File: config.mk
export PLATFORM = asap7
export DESIGN_NAME = rol_iter_flat
export DESIGN_NICKNAME = d
export VERILOG_FILES = /design/src/rtl/rol_pkg.sv /design/src/rtl/rol_iter_if.sv /design/src/rtl/rol_stage.sv /design/src/rtl/rol_iter.sv /design/src/flat_wrapper.sv
export SDC_FILE = /design/constraint.sdc
export NUM_CORES = 1
export LEC_CHECK = 0
export BUFFER_PORTS_ARGS = -buffer_cell BUFx2_ASAP7_75t_R
export CAP_MARGIN = 10
export CORE_MARGIN = 1
export CORE_UTILIZATION = 59
export CORNER = WC
export CTS_CLUSTER_SIZE = 10
export DETAILED_ROUTE_END_ITERATION = 10
export HOLD_SLACK_MARGIN = 10.0
export PLACE_DENSITY = 0.85
export SETUP_SLACK_MARGIN = 15.0
export SYNTH_ARGS = -nofsm -noshare
export SYNTH_HDL_FRONTEND = slang
export SYNTH_SLANG_ARGS = --single-unit
File: constraint.sdc
# times in ps, capacitances in fF
create_clock -name clk -period 480 [get_ports clk]
set_input_delay 0 -clock clk [delete_from_list [all_inputs] [get_ports clk]]
set_output_delay 0 -clock clk [all_outputs]
set_load 5 [all_outputs]
File: src/rtl/rol_pkg.sv
// Shared types and constants for the iterative 16-bit rotate-left unit.
package rol_pkg;
  localparam int WIDTH = 16;
  localparam int AMT_W = 4;

  typedef logic [WIDTH-1:0] data_t;
  typedef logic [AMT_W-1:0] amt_t;

  typedef enum logic {
    IDLE = 1'b0,
    RUN  = 1'b1
  } rol_state_e;
endpackage

File: src/rtl/rol_iter_if.sv
// Request/result bundle for rol_iter.
// Handshake: start is honoured only on an edge where busy is low; that edge
// captures data_in/amount. busy stays high while the operation is in flight.
// done pulses for exactly one cycle, and data_out is valid from that cycle
// until the next done.
interface rol_iter_if;
  import rol_pkg::*;

  logic  start;
  data_t data_in;
  amt_t  amount;
  logic  busy;
  logic  done;
  data_t data_out;

  modport master (output start, data_in, amount, input busy, done, data_out);
  modport slave  (input start, data_in, amount, output busy, done, data_out);
endinterface

File: src/rtl/rol_stage.sv
// One logarithmic rotate-left stage: rotates by 2^k when en is high,
// otherwise passes the operand through unchanged.
module rol_stage
  import rol_pkg::*;
(
  input  logic [1:0] k,
  input  logic       en,
  input  data_t      din,
  output data_t      dout
);

  // Select the rotate distance for the active stage.
  always_comb begin
    dout = din;
    if (en) begin
      case (k)
        2'd0: dout = {din[14:0], din[15]};
        2'd1: dout = {din[13:0], din[15:14]};
        2'd2: dout = {din[11:0], din[15:12]};
        2'd3: dout = {din[7:0],  din[15:8]};
      endcase
    end
  end

endmodule

File: src/rtl/rol_iter.sv
// Multi-cycle 16-bit rotate-left: one logarithmic stage (1, 2, 4, 8) per
// clock, with a start/busy/done handshake and a held result register.
// Optional build macro: ROL_EARLY_EXIT_EN -- finish on the stage that
// applies the highest set bit of the amount instead of always running 4.
module rol_iter
  import rol_pkg::*;
(
  input  logic          clk,
  input  logic          rst_n,
  rol_iter_if.slave     bus,
  output rol_state_e    dbg_state,
  output logic [1:0]    dbg_stg
);

  rol_state_e state_q, state_n;
  logic [1:0] stg_q, stg_n;
  data_t      work_q, work_n;
  amt_t       amt_q, amt_n;
  data_t      out_q, out_n;
  logic       done_q, done_n;

  data_t      stage_out;
  logic       last_stage;

  rol_stage u_stage (
    .k    (stg_q),
    .en   (amt_q[stg_q]),
    .din  (work_q),
    .dout (stage_out)
  );

  // Decide whether the current RUN stage is the final one.
  always_comb begin
`ifdef ROL_EARLY_EXIT_EN
    last_stage = (stg_q == 2'd3) ||
                 ((amt_q >> ({1'b0, stg_q} + 3'd1)) == '0);
`else
    last_stage = (stg_q == 2'd3);
`endif
  end

  // State register and datapath registers.
  always_ff @(posedge clk or negedge rst_n) begin
    if (!rst_n) begin
      state_q <= IDLE;
      stg_q   <= 2'd0;
      work_q  <= '0;
      amt_q   <= '0;
      out_q   <= '0;
      done_q  <= 1'b0;
    end else begin
      state_q <= state_n;
      stg_q   <= stg_n;
      work_q  <= work_n;
      amt_q   <= amt_n;
      out_q   <= out_n;
      done_q  <= done_n;
    end
  end

  // Next-state and datapath control; done is a one-edge pulse by default.
  always_comb begin
    state_n = state_q;
    stg_n   = stg_q;
    work_n  = work_q;
    amt_n   = amt_q;
    out_n   = out_q;
    done_n  = 1'b0;
    case (state_q)
      IDLE: begin
        if (bus.start) begin
          work_n  = bus.data_in;
          amt_n   = bus.amount;
          stg_n   = 2'd0;
          state_n = RUN;
        end
      end
      RUN: begin
        work_n = stage_out;
        stg_n  = stg_q + 2'd1;
        if (last_stage) begin
          out_n   = stage_out;
          done_n  = 1'b1;
          stg_n   = 2'd0;
          state_n = IDLE;
        end
      end
      default: state_n = IDLE;
    endcase
  end

  // Outputs.
  always_comb begin
    bus.busy     = (state_q == RUN);
    bus.done     = done_q;
    bus.data_out = out_q;
    dbg_state    = state_q;
    dbg_stg      = stg_q;
  end

endmodule

File: src/flat_wrapper.sv
// flat-port wrapper written by rule: the top's interface ports become plain ports
module rol_iter_flat import rol_pkg::*;
  (clk, rst_n, dbg_state, dbg_stg, bus_start, bus_data_in, bus_amount, bus_busy, bus_done, bus_data_out);
  rol_iter_if bus_i ();
  input  logic clk;
  input  logic rst_n;
  output rol_state_e dbg_state;
  output logic [1:0] dbg_stg;
  input wire logic [$bits(bus_i.start)-1:0] bus_start;
  input wire logic [$bits(bus_i.data_in)-1:0] bus_data_in;
  input wire logic [$bits(bus_i.amount)-1:0] bus_amount;
  output wire logic [$bits(bus_i.busy)-1:0] bus_busy;
  output wire logic [$bits(bus_i.done)-1:0] bus_done;
  output wire logic [$bits(bus_i.data_out)-1:0] bus_data_out;
  assign bus_i.start = bus_start;
  assign bus_i.data_in = bus_data_in;
  assign bus_i.amount = bus_amount;
  assign bus_busy = bus_i.busy;
  assign bus_done = bus_i.done;
  assign bus_data_out = bus_i.data_out;
  rol_iter u_core (.clk(clk), .rst_n(rst_n), .bus(bus_i), .dbg_state(dbg_state), .dbg_stg(dbg_stg));
endmodule
=== Yosys cells after proc, flatten, opt, wreduce, memory -nomap -nowiden ===
Cells that the tools add are included.

* Output and inout bits: 21
* Word-level logic and storage cells: 30
* Input port bits: 23
* Flip-flop bits (word level): 40

* Order comparisons: 1
* $add $sub $neg: 1
* Equal/unequal tests: 4
* Multiplexer cells: 14
* Bitwise logic cells: 1
* Reductions and logical operators: 3

{| class="wikitable"
|+ Operator list
! operator !! count
|-
| $pmux W16 S4 || 1
|-
| $mux W16 || 2
|-
| $pmux W16 S2 || 1
|-
| $mux W1 || 5
|-
| $eq A2 B2 Y1 const B || 2
|-
| $mux W2 || 2
|-
| $pmux W2 S2 || 1
|-
| $reduce_and A2 Y1 || 2
|-
| $lt A2 B3 Y1 const B || 1
|-
| $add A2 B1 Y2 const B || 1
|-
| $bmux W1 S2 || 1
|-
| $eq A2 B1 Y1 const B || 1
|-
| $logic_not A2 Y1 || 1
|-
| $ne A2 B2 Y1 const B || 1
|-
| $pmux W1 S2 || 1
|-
| $not A1 Y1 || 1
|}

=== Longest topological paths before layout ===
Gate-level depths: netlist of the first run.

* Depth in word-level cells: 4
* Gate-level depth with buffers: 7
* Mapped depth without buffers: 4

=== Modules after synthesis ===
A second synthesis of the first run with hierarchy kept.

* Cells, all modules: 305
* Area, all modules: 38.156 µm²

{| class="wikitable"
|+ By module, submodules not included
! module !! cells each !! seq. area each (µm²) !! times used !! area each (µm²)
|-
| rol_iter || 207 || 15.163 || 1 || 28.358
|-
| rol_stage || 98 || 0.000 || 1 || 9.798
|}

=== Least setup slack after synthesis of the first run ===
OpenSTA, ideal clock, no wires.

* Path type: reg2reg
* From: reg u_core.stg_q[1] (netlist: u_core.dbg_stg[1])
* To: reg u_core.out_q[0] (netlist: u_core.bus.data_out[0])
* Arrival: 373.7 ps
* Buffers on the path: 2
* Setup slack: 73.3 ps
* Cell stages (with the launch flop): 7
* Cells stage by stage: DFFASRHQNx1 > INVx1 > AOI211x1 > BUFx2 > OAI22x1 > OA211x2 > BUFx3

* Longest elaborated chain between the ends: 3

{| class="wikitable"
|+ Ends and longest elaborated chain
! item !! RTL line !! RTL
|-
| from (decl) || rol_iter.sv:16 || <nowiki>logic [1:0] stg_q, stg_n;</nowiki>
|-
| from (signal assigned) || rol_iter.sv:53 || <nowiki>stg_q <= stg_n;</nowiki>
|-
| $eq A2 B2 Y1, or another cell as far along || rol_stage.sv:16, rol_iter.sv:38 ||
|-
| $pmux W16 S4 or $mux W1 (tied branches) || rol_stage.sv:16, rol_iter.sv:27 ||
|-
| $mux W16 || rol_stage.sv:15 || <nowiki>if (en) begin</nowiki>
|-
| to (signal assigned) || rol_iter.sv:56 || <nowiki>out_q <= out_n;</nowiki>
|-
| to (decl) || rol_iter.sv:19 || <nowiki>data_t out_q, out_n;</nowiki>
|}

Several ways; a longest one is shown, not always the timed one. The select of a mux whose other input is x is not followed.
A chain may end at the register's enable or synchronous reset.

=== Final worst setup path of the first run ===
* From: reg u_core.stg_q[1] (netlist: u_core.dbg_stg[1])
* To: reg u_core.work_q[4]

* Longest elaborated chain between the ends: 4

{| class="wikitable"
|+ Ends and longest elaborated chain
! item !! RTL line !! RTL
|-
| $eq A2 B2 Y1, or another cell as far along || rol_stage.sv:16 || <nowiki>case (k)</nowiki>
|-
| $pmux W16 S4 or $mux W1 (tied branches) || rol_stage.sv:16, rol_iter.sv:27 ||
|-
| $mux W16 * || rol_stage.sv:15 ||
|-
| $pmux W16 S2 * || rol_iter.sv:69 || <nowiki>case (state_q)</nowiki>
|-
| to (signal assigned) || rol_iter.sv:54 || <nowiki>work_q <= work_n;</nowiki>
|-
| to (decl) || rol_iter.sv:17 || <nowiki>data_t work_q, work_n;</nowiki>
|}

Every way passes the cells marked *; elsewhere a longest branch is shown, timed or not. The select of a mux whose other input is x is not followed.

==> run metrics, run 1 <==
fraction of layout cells with a size suffix above 1=55.1%; TritonRoute pass-1 iters=6; routed length on M3=467 µm; initial drt markers=108; Final Max Tran Viols=0; IO Pins=44; CP Class=reg -> reg; CP endpoint kind=flip-flop; synth warn=1; CTS Sinks=40; final wirelength=907 µm; commonest non-fill, non-tap cells in the layout=112 x BUFx2, 49 x OA211x2, 40 x DFFASRHQNx1, 40 x TIEHIx1, 31 x INVx1; P per Cell Area=12500 nW/µm²; Fin. Hold Viols=0; Core Box Area=71.4 µm²; Leak=0.496 µW; antenna viol nets, final=0; Slew HR=41.5%; Least-Margin Pin Slew=187 ps; Final setup viols=0; Cells after Synth=309; Clock Skew=9.09 ps; WP data arrival=526 ps; vias in the first global route=3261; Unique masters post-synth=23; reg2reg setup slack=30 ps; final critical-path share of the clock period=93.8%; Diodes inserted=0; Netlist Area Pre-Place=43.3 µm²; Worst Setup Start Kind=flip-flop; Crit Path Max Fanout=28; Avg WL per Cell=1.84 µm; CTS max path bufs=2; fmax=2220 MHz; M4 wire length=107 µm; clk root buf=BUFx2; FF-to-FF Start=u_core.dbg_stg[1]; Required @ worst endpoint=556 ps; worst reg2reg path endpoint=u_core.work_q[4]; Worst setup startpoint=u_core.dbg_stg[1]; Max Cap Violations=0; sequential share of the synthesized area=35.0%; status=finished clean; Placed Cells=430; final RePlAce weighted congestion=0.558; Avg Synthesized Cell Area=0.140 µm²; drt drc=0; die outline area=112 µm²; pin count of the biggest net entering global routing=45; remaining global-route overflow=0; num rows=31; crit path capture=u_core.work_q[4]; Reg2Reg Depth=6; post-layout util=74.5%; Post-CTS Setup Inserts=0; CTS tree=built; WL M2=303 µm; global-route usage over all layers=10.3%; leading cell type in the layout, fill and taps excluded=BUFx2; later-pin clock latency in the skew report=82 ps; initial core utilization=60.7%; Syn-to-layout area delta=22.9%; max layer used=M5; chip width=10.6 µm; Setup TNS Final=0 ps; Post-CTS Hold Fix Bufs=56; RSZ-0062 raised after global routing=no; Port Buffers=43; Max H-tree Level=2; Clock transition at path regs=58 ps; Max VDD drop=0.00451 V; Yosys reg bits=40; hold crit path type=in -> reg; # fillers=375; die height=10.6 µm; first-pass GRT wire length=1.49 mm; DP HPWL=611 µm; crit path time final=450 ps; layout net count=454; cts bufs inserted=5; vias per inst=7.03; vias=3471; non-filler cells, final=494
## layer usage
layer	vias up	track usage, %
M7	-	0
M6	0	0
M5	0	2.81
M4	37	3.03
M3	245	21.4
M2	1868	22.8
M1	1321	-
## worst min-delay path by stage
stage             startpoint               end  slack, ps  cells past startpoint
6_report           bus_start  u_core.work_q[1]         12                      4
5_1_grt            bus_start  u_core.work_q[3]         12                      4
4_1_cts            bus_start  u_core.work_q[0]         12                      4
3_5_place_dp   bus_amount[2]   u_core.amt_q[2]         41                      2
3_3_place_gp   bus_amount[1]   u_core.amt_q[1]         40                      2
2_1_floorplan          rst_n   u_core.amt_q[0]        -28                      0
## worst max-delay path, cell delays in order, from the launching register on
cell         delay [ps]
DFFASRHQNx1         110
BUFx2                73
AND2x4               46
AOI211x1             15
BUFx3                67
OR4x1                67
OA211x2              57
## logic make-up (layout without fill, tap and decap cells)
logic type / after synthesis / count (layout) / share of synthesized area [%]
buffers and inverters: 71 / 155 / 10.3
other: 1 / 40 / 0.101
AO/OA/AOI/OAI: 108 / 108 / 36.3
AND/OR/NAND/NOR: 89 / 89 / 18.3
flip-flops: 40 / 40 / 35.0
## synth_stat cells, drive strengths merged
library cell | instances | area share [%]
OA211 | 49 | 13
OAI22 | 6 | 2.0
AND2 | 25 | 5.2
OA21 | 5 | 1.2
AOI211 | 2 | 0.81
DFFASRHQN | 40 | 35
OR4 | 7 | 1.6
OR2 | 17 | 3.4
AOI221 | 25 | 12
NOR2 | 2 | 0.40
AND3 | 15 | 3.0
INV | 33 | 3.3
TIEHI | 1 | 0.10
NAND2 | 22 | 4.4
BUF | 38 | 7.0
AO21 | 3 | 0.61
AO211 | 2 | 1.1
OR3 | 1 | 0.20
OA22 | 15 | 5.0
AO31 | 1 | 0.54
## final cells by class
type                       count  area [µm²]  share of cell area [%]
multi-input combinational    197        23.6                    44.4
sequential                    40        15.2                    28.5
timing repair buffer         114        8.59                    16.1
tap                           62        1.81                    3.40
tie                           40        1.75                    3.29
inverter                      33        1.47                    2.77
clock buffer                   7       0.714                    1.34
clock inverter                 1      0.0729                   0.137
## power breakdown
| group | switching [µW] | total [µW] | internal (µW) |
|---|---|---|---|
| logic | 232 | 442 | 209 |
| clock network | 25.5 | 45.5 | 20.0 |
| registers | 40.6 | 178 | 138 |
## state kept, by name, summed over array words and instances, names as in the netlist
name                 cells
u_core.bus.data_out     16
u_core.work_q           16
u_core.amt_q             4
u_core.dbg_stg           2
u_core.bus.busy          1
u_core.bus.done          1
## metrics by stage
| step | total power [µW] | instance area, µm² | setup WS, ps | hold WS [ps] |
|---|---|---|---|---|
| finish | 666 | 53.2 | 29.9 | 12.0 |
| global placement | 600 | 48.3 | 53.8 | 40.2 |
| CTS | 663 | 53.2 | 39.5 | 11.7 |
| detailed placement | 606 | 48.3 | 47.1 | 40.6 |
| global route | 690 | 53.2 | 28.1 | 11.8 |
| floorplan | 565 | 45.0 | 73.3 | -28.2 |
Power figures use the tool's default switching activity.
==> inputs of run 2 (changes only) <==
ABC_AREA = 1   (was unset)
CORE_UTILIZATION = 60   (was 59)
HOLD_SLACK_MARGIN = 12.0   (was 10.0)
PLACE_DENSITY = 0.86   (was 0.85)
clock period = 540 ps   (was 480 ps; I/O delays follow)
==> run 2 against run 1 <==
Core utilization rose by 4.2 points. Global-route usage is 0.64 points higher. First-iteration DRC count shrank 64%. Flip-flop and latch count is the same. Sequential share of layout area rose by 0.66 points. Sequential power down 16%. Non-clock buffer count is 22 higher.
==> run metrics, run 2 <==
Max H-tree Level=2; Clock Skew=10.4 ps; hold crit path type=in -> async; register area=15.2 µm²; RSZ-0062 raised after global routing=no; IO Pins=44; final RePlAce weighted congestion=0.523; Final setup viols=0; P per Cell Area=12600 nW/µm²; Avg Synthesized Cell Area=0.150 µm²; worst reg2reg path endpoint=u_core.work_q[2]; final wirelength=867 µm; clk root buf=BUFx2; Core Box Area=66.0 µm²; WP data arrival=548 ps; top post-synthesis cells by count=48 x AOI22x1, 40 x DFFASRHQNx1, 34 x OAI21x1; FF-to-FF Start=u_core.dbg_stg[0]; Yosys top cell area share=37.8%; later-pin clock latency in the skew report=86 ps; vias=3207; initial drt markers=39; Clock transition at path regs=65 ps; vias per inst=6.53; Leak=0.448 µW; Reg2Reg Depth=9; global-route usage over all layers=10.9%; cts bufs inserted=5; CTS max path bufs=2; Syn-to-layout area delta=29.5%; Slew HR=33.1%; final critical-path share of the clock period=90.6%; cell taking the most area after synthesis=DFFASRHQNx1; CTS tree=built; post-cts resize count=0; drt drc=0; vias in the first global route=2997; die outline area=104 µm²; Final Max Tran Viols=0; initial core utilization=60.8%; crit path time final=489 ps; Crit Path Max Fanout=16; DP HPWL=532 µm; CP Class=reg -> reg; fraction of layout cells with a size suffix above 1=36.7%; Required @ worst endpoint=598 ps; Cells after Synth=268; Fin. Hold Viols=0; Max Cap Violations=0; largest cells by area after synthesis=DFFASRHQNx1 38%, AOI22x1 17%, OAI21x1 9.9%; TritonRoute pass-1 iters=4; Worst Setup Start Kind=flip-flop; die height=10.2 µm; count leader, synth=AOI22x1; area of the multi-input gates=20.9 µm²; commonest non-fill, non-tap cells in the layout=141 x BUFx2, 48 x AOI22x1, 40 x DFFASRHQNx1, 40 x TIEHIx1, 34 x OAI21x1; Netlist Area Pre-Place=40.2 µm²; most common flop cell mapped by yosys=DFFASRHQNx1; Avg WL per Cell=1.77 µm; remaining global-route overflow=0; first-pass GRT wire length=1.42 mm; fmax=2040 MHz; Diodes inserted=0; synth warn=1; # fillers=328; Port Buffers=43; pin count of the biggest net entering global routing=35; CTS Sinks=40; Least-Margin Pin Slew=214 ps; CP endpoint kind=flip-flop; WHS=15.6 ps; leading cell type in the layout, fill and taps excluded=BUFx2; Yosys reg bits=40; layout net count=453; reg2reg setup slack=51 ps; status=finished clean; Max VDD drop=0.00400 V; chip width=10.2 µm; num rows=30; antenna viol nets, final=0; sequential share of the synthesized area=37.8%; Setup TNS Final=0 ps; asr flop ratio synth=100%; Unique masters post-synth=22
run 2: cell count changes after synthesis, moves of 17 or more:
cell | before | now
OA211x2 | 49 | 0
AOI22x1 | 0 | 48
OAI21x1 | 0 | 34
AOI221x1 | 25 | 0
BUFx2 | 29 | 6
AND2x2 | 24 | 2
NOR2x1 | 2 | 24
OR2x2 | 17 | 0
run 2: worst max-delay path by stage:
| stage | from | endpoint | slack (ps) | depth (start not counted) |
|---|---|---|---|---|
| 2_1_floorplan | u_core.dbg_stg[0] | u_core.work_q[10] | 155 | 9 |
| 3_3_place_gp | u_core.dbg_stg[0] | u_core.bus.data_out[15] | 111 | 8 |
| 3_5_place_dp | u_core.dbg_stg[0] | u_core.work_q[11] | 103 | 8 |
| 4_1_cts | u_core.dbg_stg[1] | u_core.work_q[7] | 63 | 7 |
| 5_1_grt | u_core.dbg_stg[0] | u_core.work_q[2] | 41 | 9 |
| 6_report | u_core.dbg_stg[0] | u_core.work_q[2] | 51 | 9 |
run 2: metrics by stage:
stage | util, % | instance area [µm²] | setup slack (ps) | instances | total power [µW]
final | 78.7 | 52.0 | 50.6 | 491 | 655
after global placement | 68.3 | 45.1 | 111 | 398 | 557
after global routing | 78.7 | 52.0 | 41.0 | 491 | 679
after detailed placement | 68.3 | 45.1 | 103 | 398 | 562
after CTS | 78.7 | 52.0 | 62.6 | 491 | 647
after floorplan | - | 41.9 | 155 | 307 | 529
run 2: repair_timing:
item                                   CTS  global route
setup buffers                            0             0
endpoints found under the hold margin   42             0
hold buffers                            85             0
run 2: layout make-up:
class,count,area share [%]
Inverter,36,3.48
Sequential cell,40,29.2
Clock buffer,6,1.09
Tie cell,40,3.36
Multi-Input combinational cell,171,40.2
Tap cell,60,3.36
Timing Repair Buffer,136,19.1
Clock inverter,2,0.308
run 2: cell families after synthesis:
group                  share of synthesized area [%]
AO/OA/AOI/OAI                                   33.5
AND/OR/NAND/NOR                                 18.5
buffers and inverters                           10.1
flip-flops                                      37.8
other                                          0.109
run 2: report_power, final:
group	total (µW)	internal, µW	leakage [µW]	switching (µW)
logic	467	177	0.335	289
clock network	39.3	15.0	0.0114	24.3
registers	149	126	0.101	23.2
run 2: critical path: stages (launching register included):
cell	delay (ps)
DFFASRHQNx1	101
BUFx2	58
INVx13	21
NOR2x2	16
OAI21x1	20
BUFx2	87
NAND3x1	56
OAI21x1	33
OAI21x1	24
BUFx2	34
run 2: layer usage:
metal	track usage (%)	routed length, µm	up-vias
M2	24.4	284	1735
M7	0	0	-
M1	-	-	1199
M4	3.15	94	34
M3	23.0	460	239
M6	0	0	0
M5	2.73	28	0
==> inputs of run 3 (changes only) <==
PLACE_DENSITY = 0.85   (was 0.86)
SYNTH_HIERARCHICAL = 1   (was unset)
SYNTH_MINIMUM_KEEP_SIZE = 0   (was unset)
==> run 3 against run 2 <==
Clock-buffer cell count fell by 1. Sequential power down 9%. Wire length rose by 19%. Flip-flop and latch count is the same. Synthesized area increased by 32%. Synthesized cell count is 60% higher. Critical endpoint is now u_core/work_q[7]. Largest power group unchanged. Highest routed layer unchanged.
==> run metrics, run 3 <==
pin count of the biggest net entering global routing=33; WP data arrival=562 ps; setup ws final=36.3 ps; Max VDD drop=0.00409 V; Avg Synthesized Cell Area=0.124 µm²; chip width=11.4 µm; Placed Cells=562; Yosys reg bits=40; Port Buffers=43; Avg WL per Cell=1.62 µm; Fin. Hold Viols=0; initial drt markers=82; Unique masters post-synth=24; Least-Margin Pin Slew=201 ps; # fillers=425; crit-path leading delay family=buffers and inverters; num rows=34; Reg2Reg Depth=11; sequential share of the synthesized area=28.6%; final RePlAce weighted congestion=0.530; Crit Path Max Fanout=32; vias in the first global route=3811; TritonRoute pass-1 iters=4; RSZ-0062 raised after global routing=no; Post-CTS Setup Inserts=0; crit path buf inv count=3; final critical-path share of the clock period=93.3%; final wirelength=1.03 mm; Max Cap Violations=0; CTS Sinks=40; top post-synthesis cells by count=73 x NAND2x1, 65 x INVx1, 55 x NOR2x1; die outline area=130 µm²; GRT M3 Usage=22.6%; Worst Setup Start Kind=flip-flop; dpl ws=55.2 ps; P per Cell Area=12000 nW/µm²; status=finished clean; CTS tree=built; asr flop ratio synth=100%; fraction of layout cells with a size suffix above 1=30.9%; drt drc=0; non-filler cells, final=640; GRT busiest layer=M3; global-route usage over all layers=10.1%; CP Depth=11; Leak=0.551 µW; later-pin clock latency in the skew report=86 ps; CP Class=reg -> reg; Netlist Area Pre-Place=53.1 µm²; total power=759 µW; vias per inst=6.10; leading cell type in the layout, fill and taps excluded=BUFx2; layout net count=594; grt M4 use=2.37%; most common flop cell mapped by yosys=DFFASRHQNx1; Slew HR=37.1%; Cells after Synth=428; CP endpoint kind=flip-flop; cts bufs inserted=5; cell taking the most area after synthesis=DFFASRHQNx1; Clock Skew=10.2 ps; remaining global-route overflow=0; DP HPWL=729 µm; hold crit path type=in -> reg; first-pass GRT wire length=1.76 mm; synth warn=34; commonest non-fill, non-tap cells in the layout=127 x BUFx2, 73 x NAND2x1, 65 x INVx1, 55 x NOR2x1, 50 x NAND3x1; post-layout util=73.8%; vias=3905; IO Pins=44; CP most frequent cell=NOR2x1; GRT M2 Usage=21.6%; Syn-to-layout area delta=19.2%; CTS max path bufs=2; count leader, synth=NAND2x1; Clock transition at path regs=68 ps; Core Box Area=85.8 µm²; largest cells by area after synthesis=DFFASRHQNx1 29%, NAND3x1 15%, NAND2x1 12%; Setup TNS Final=0 ps; crit path time final=504 ps; initial core utilization=61.9%; Slowest-stage cell, CP=DFFASRHQNx1; Required @ worst endpoint=598 ps; Yosys top cell area share=28.6%; Final Max Tran Viols=0; Worst path max stage delay=124 ps; clk root buf=BUFx2; Hold Path Cell Cnt=6; Final setup viols=0; die height=11.4 µm; crit-path cells=INVx4 > NOR2x1 > NOR2x1 > NOR2x1 > BUFx8 > OA21x2 > AOI21x1 > INVx1 > NOR2x1 > OAI21x1 > NAND2x1; Max H-tree Level=2; Diodes inserted=0; antenna viol nets, final=0; fmax=1990 MHz
[run 3: changes by cell type in the layout (fill, tap and decap cells not counted), moves of 3 or more]
cell	delta
AO21x1	-5
BUFx2	-14
INVx5	+3
INVx1	+32
NOR2x2	-4
NAND3x1	+34
AND2x2	+15
NOR2x1	+31
AND3x1	+14
NAND2x1	+57
AOI22x1	-48
OAI21x1	+4
OA21x2	+13
[run 3: cells by family after synthesis]
| logic type | after synthesis | share of synthesized area, % |
|---|---|---|
| other | 1 | 0.0824 |
| flip-flops | 40 | 28.6 |
| buffers and inverters | 102 | 13.4 |
| AO/OA/AOI/OAI | 71 | 15.2 |
| AND/OR/NAND/NOR | 214 | 42.7 |
[run 3: area by class of cell]
class / count / area, µm² / area share [%]
timing repair buffer: 127 / 9.54 / 15.1
clock buffer: 5 / 0.365 / 0.576
clock inverter: 3 / 0.277 / 0.438
tie: 40 / 1.75 / 2.77
sequential: 40 / 15.2 / 24.0
multi-input combinational: 285 / 30.7 / 48.6
tap: 68 / 1.98 / 3.14
inverter: 72 / 3.46 / 5.46
[run 3: metrics by stage]
step / area, µm² / hold WS [ps]
after floorplan: 54.8 / -28.2
after global placement: 57.5 / 23.5
after detailed placement: 57.5 / 23.9
after CTS: 63.1 / 12.2
after global routing: 63.2 / 10.6
final: 63.2 / 13.0
[run 3: worst register-to-register path, delay by kind of cell (launching register included)]
| kind | cells | stage delay [ps] |
|---|---|---|
| simple gates | 5 | 119 |
| buf+inv | 3 | 136 |
| compound gates | 3 | 98 |
| flops | 1 | 124 |
[run 3: power breakdown]
group / switching (µW) / internal [µW]
Combinational: 380 / 207
Sequential: 14.5 / 121
Clock: 26.4 / 10.3
[run 3: layer usage]
layer,vias up,wire [µm]
M1,1562,-
M4,23,87
M3,184,575
M2,2136,350
M7,-,0
M6,0,0
M5,0,20
[run 3: path summary, 6_finish.rpt]
path                                   startpoint                endpoint  slack [ps]
max                             u_core/dbg_stg[0]        u_core/work_q[7]          36
min                                bus_data_in[9]        u_core/work_q[9]          13
max reg2reg                     u_core/dbg_stg[0]        u_core/work_q[7]          36
min reg2reg                u_core/bus.data_out[8]  u_core/bus.data_out[8]          91
max in group asynchronous                   rst_n         u_core/amt_q[1]         462
min in group asynchronous                   rst_n       u_core/work_q[12]          24
[run 3: repair_timing]
action / in CTS / in global routing
endpoints found under the setup margin: 0 / 2
resized for setup: 0 / 1
endpoints found under the hold margin: 37 / 1
hold buffers: 69 / 1
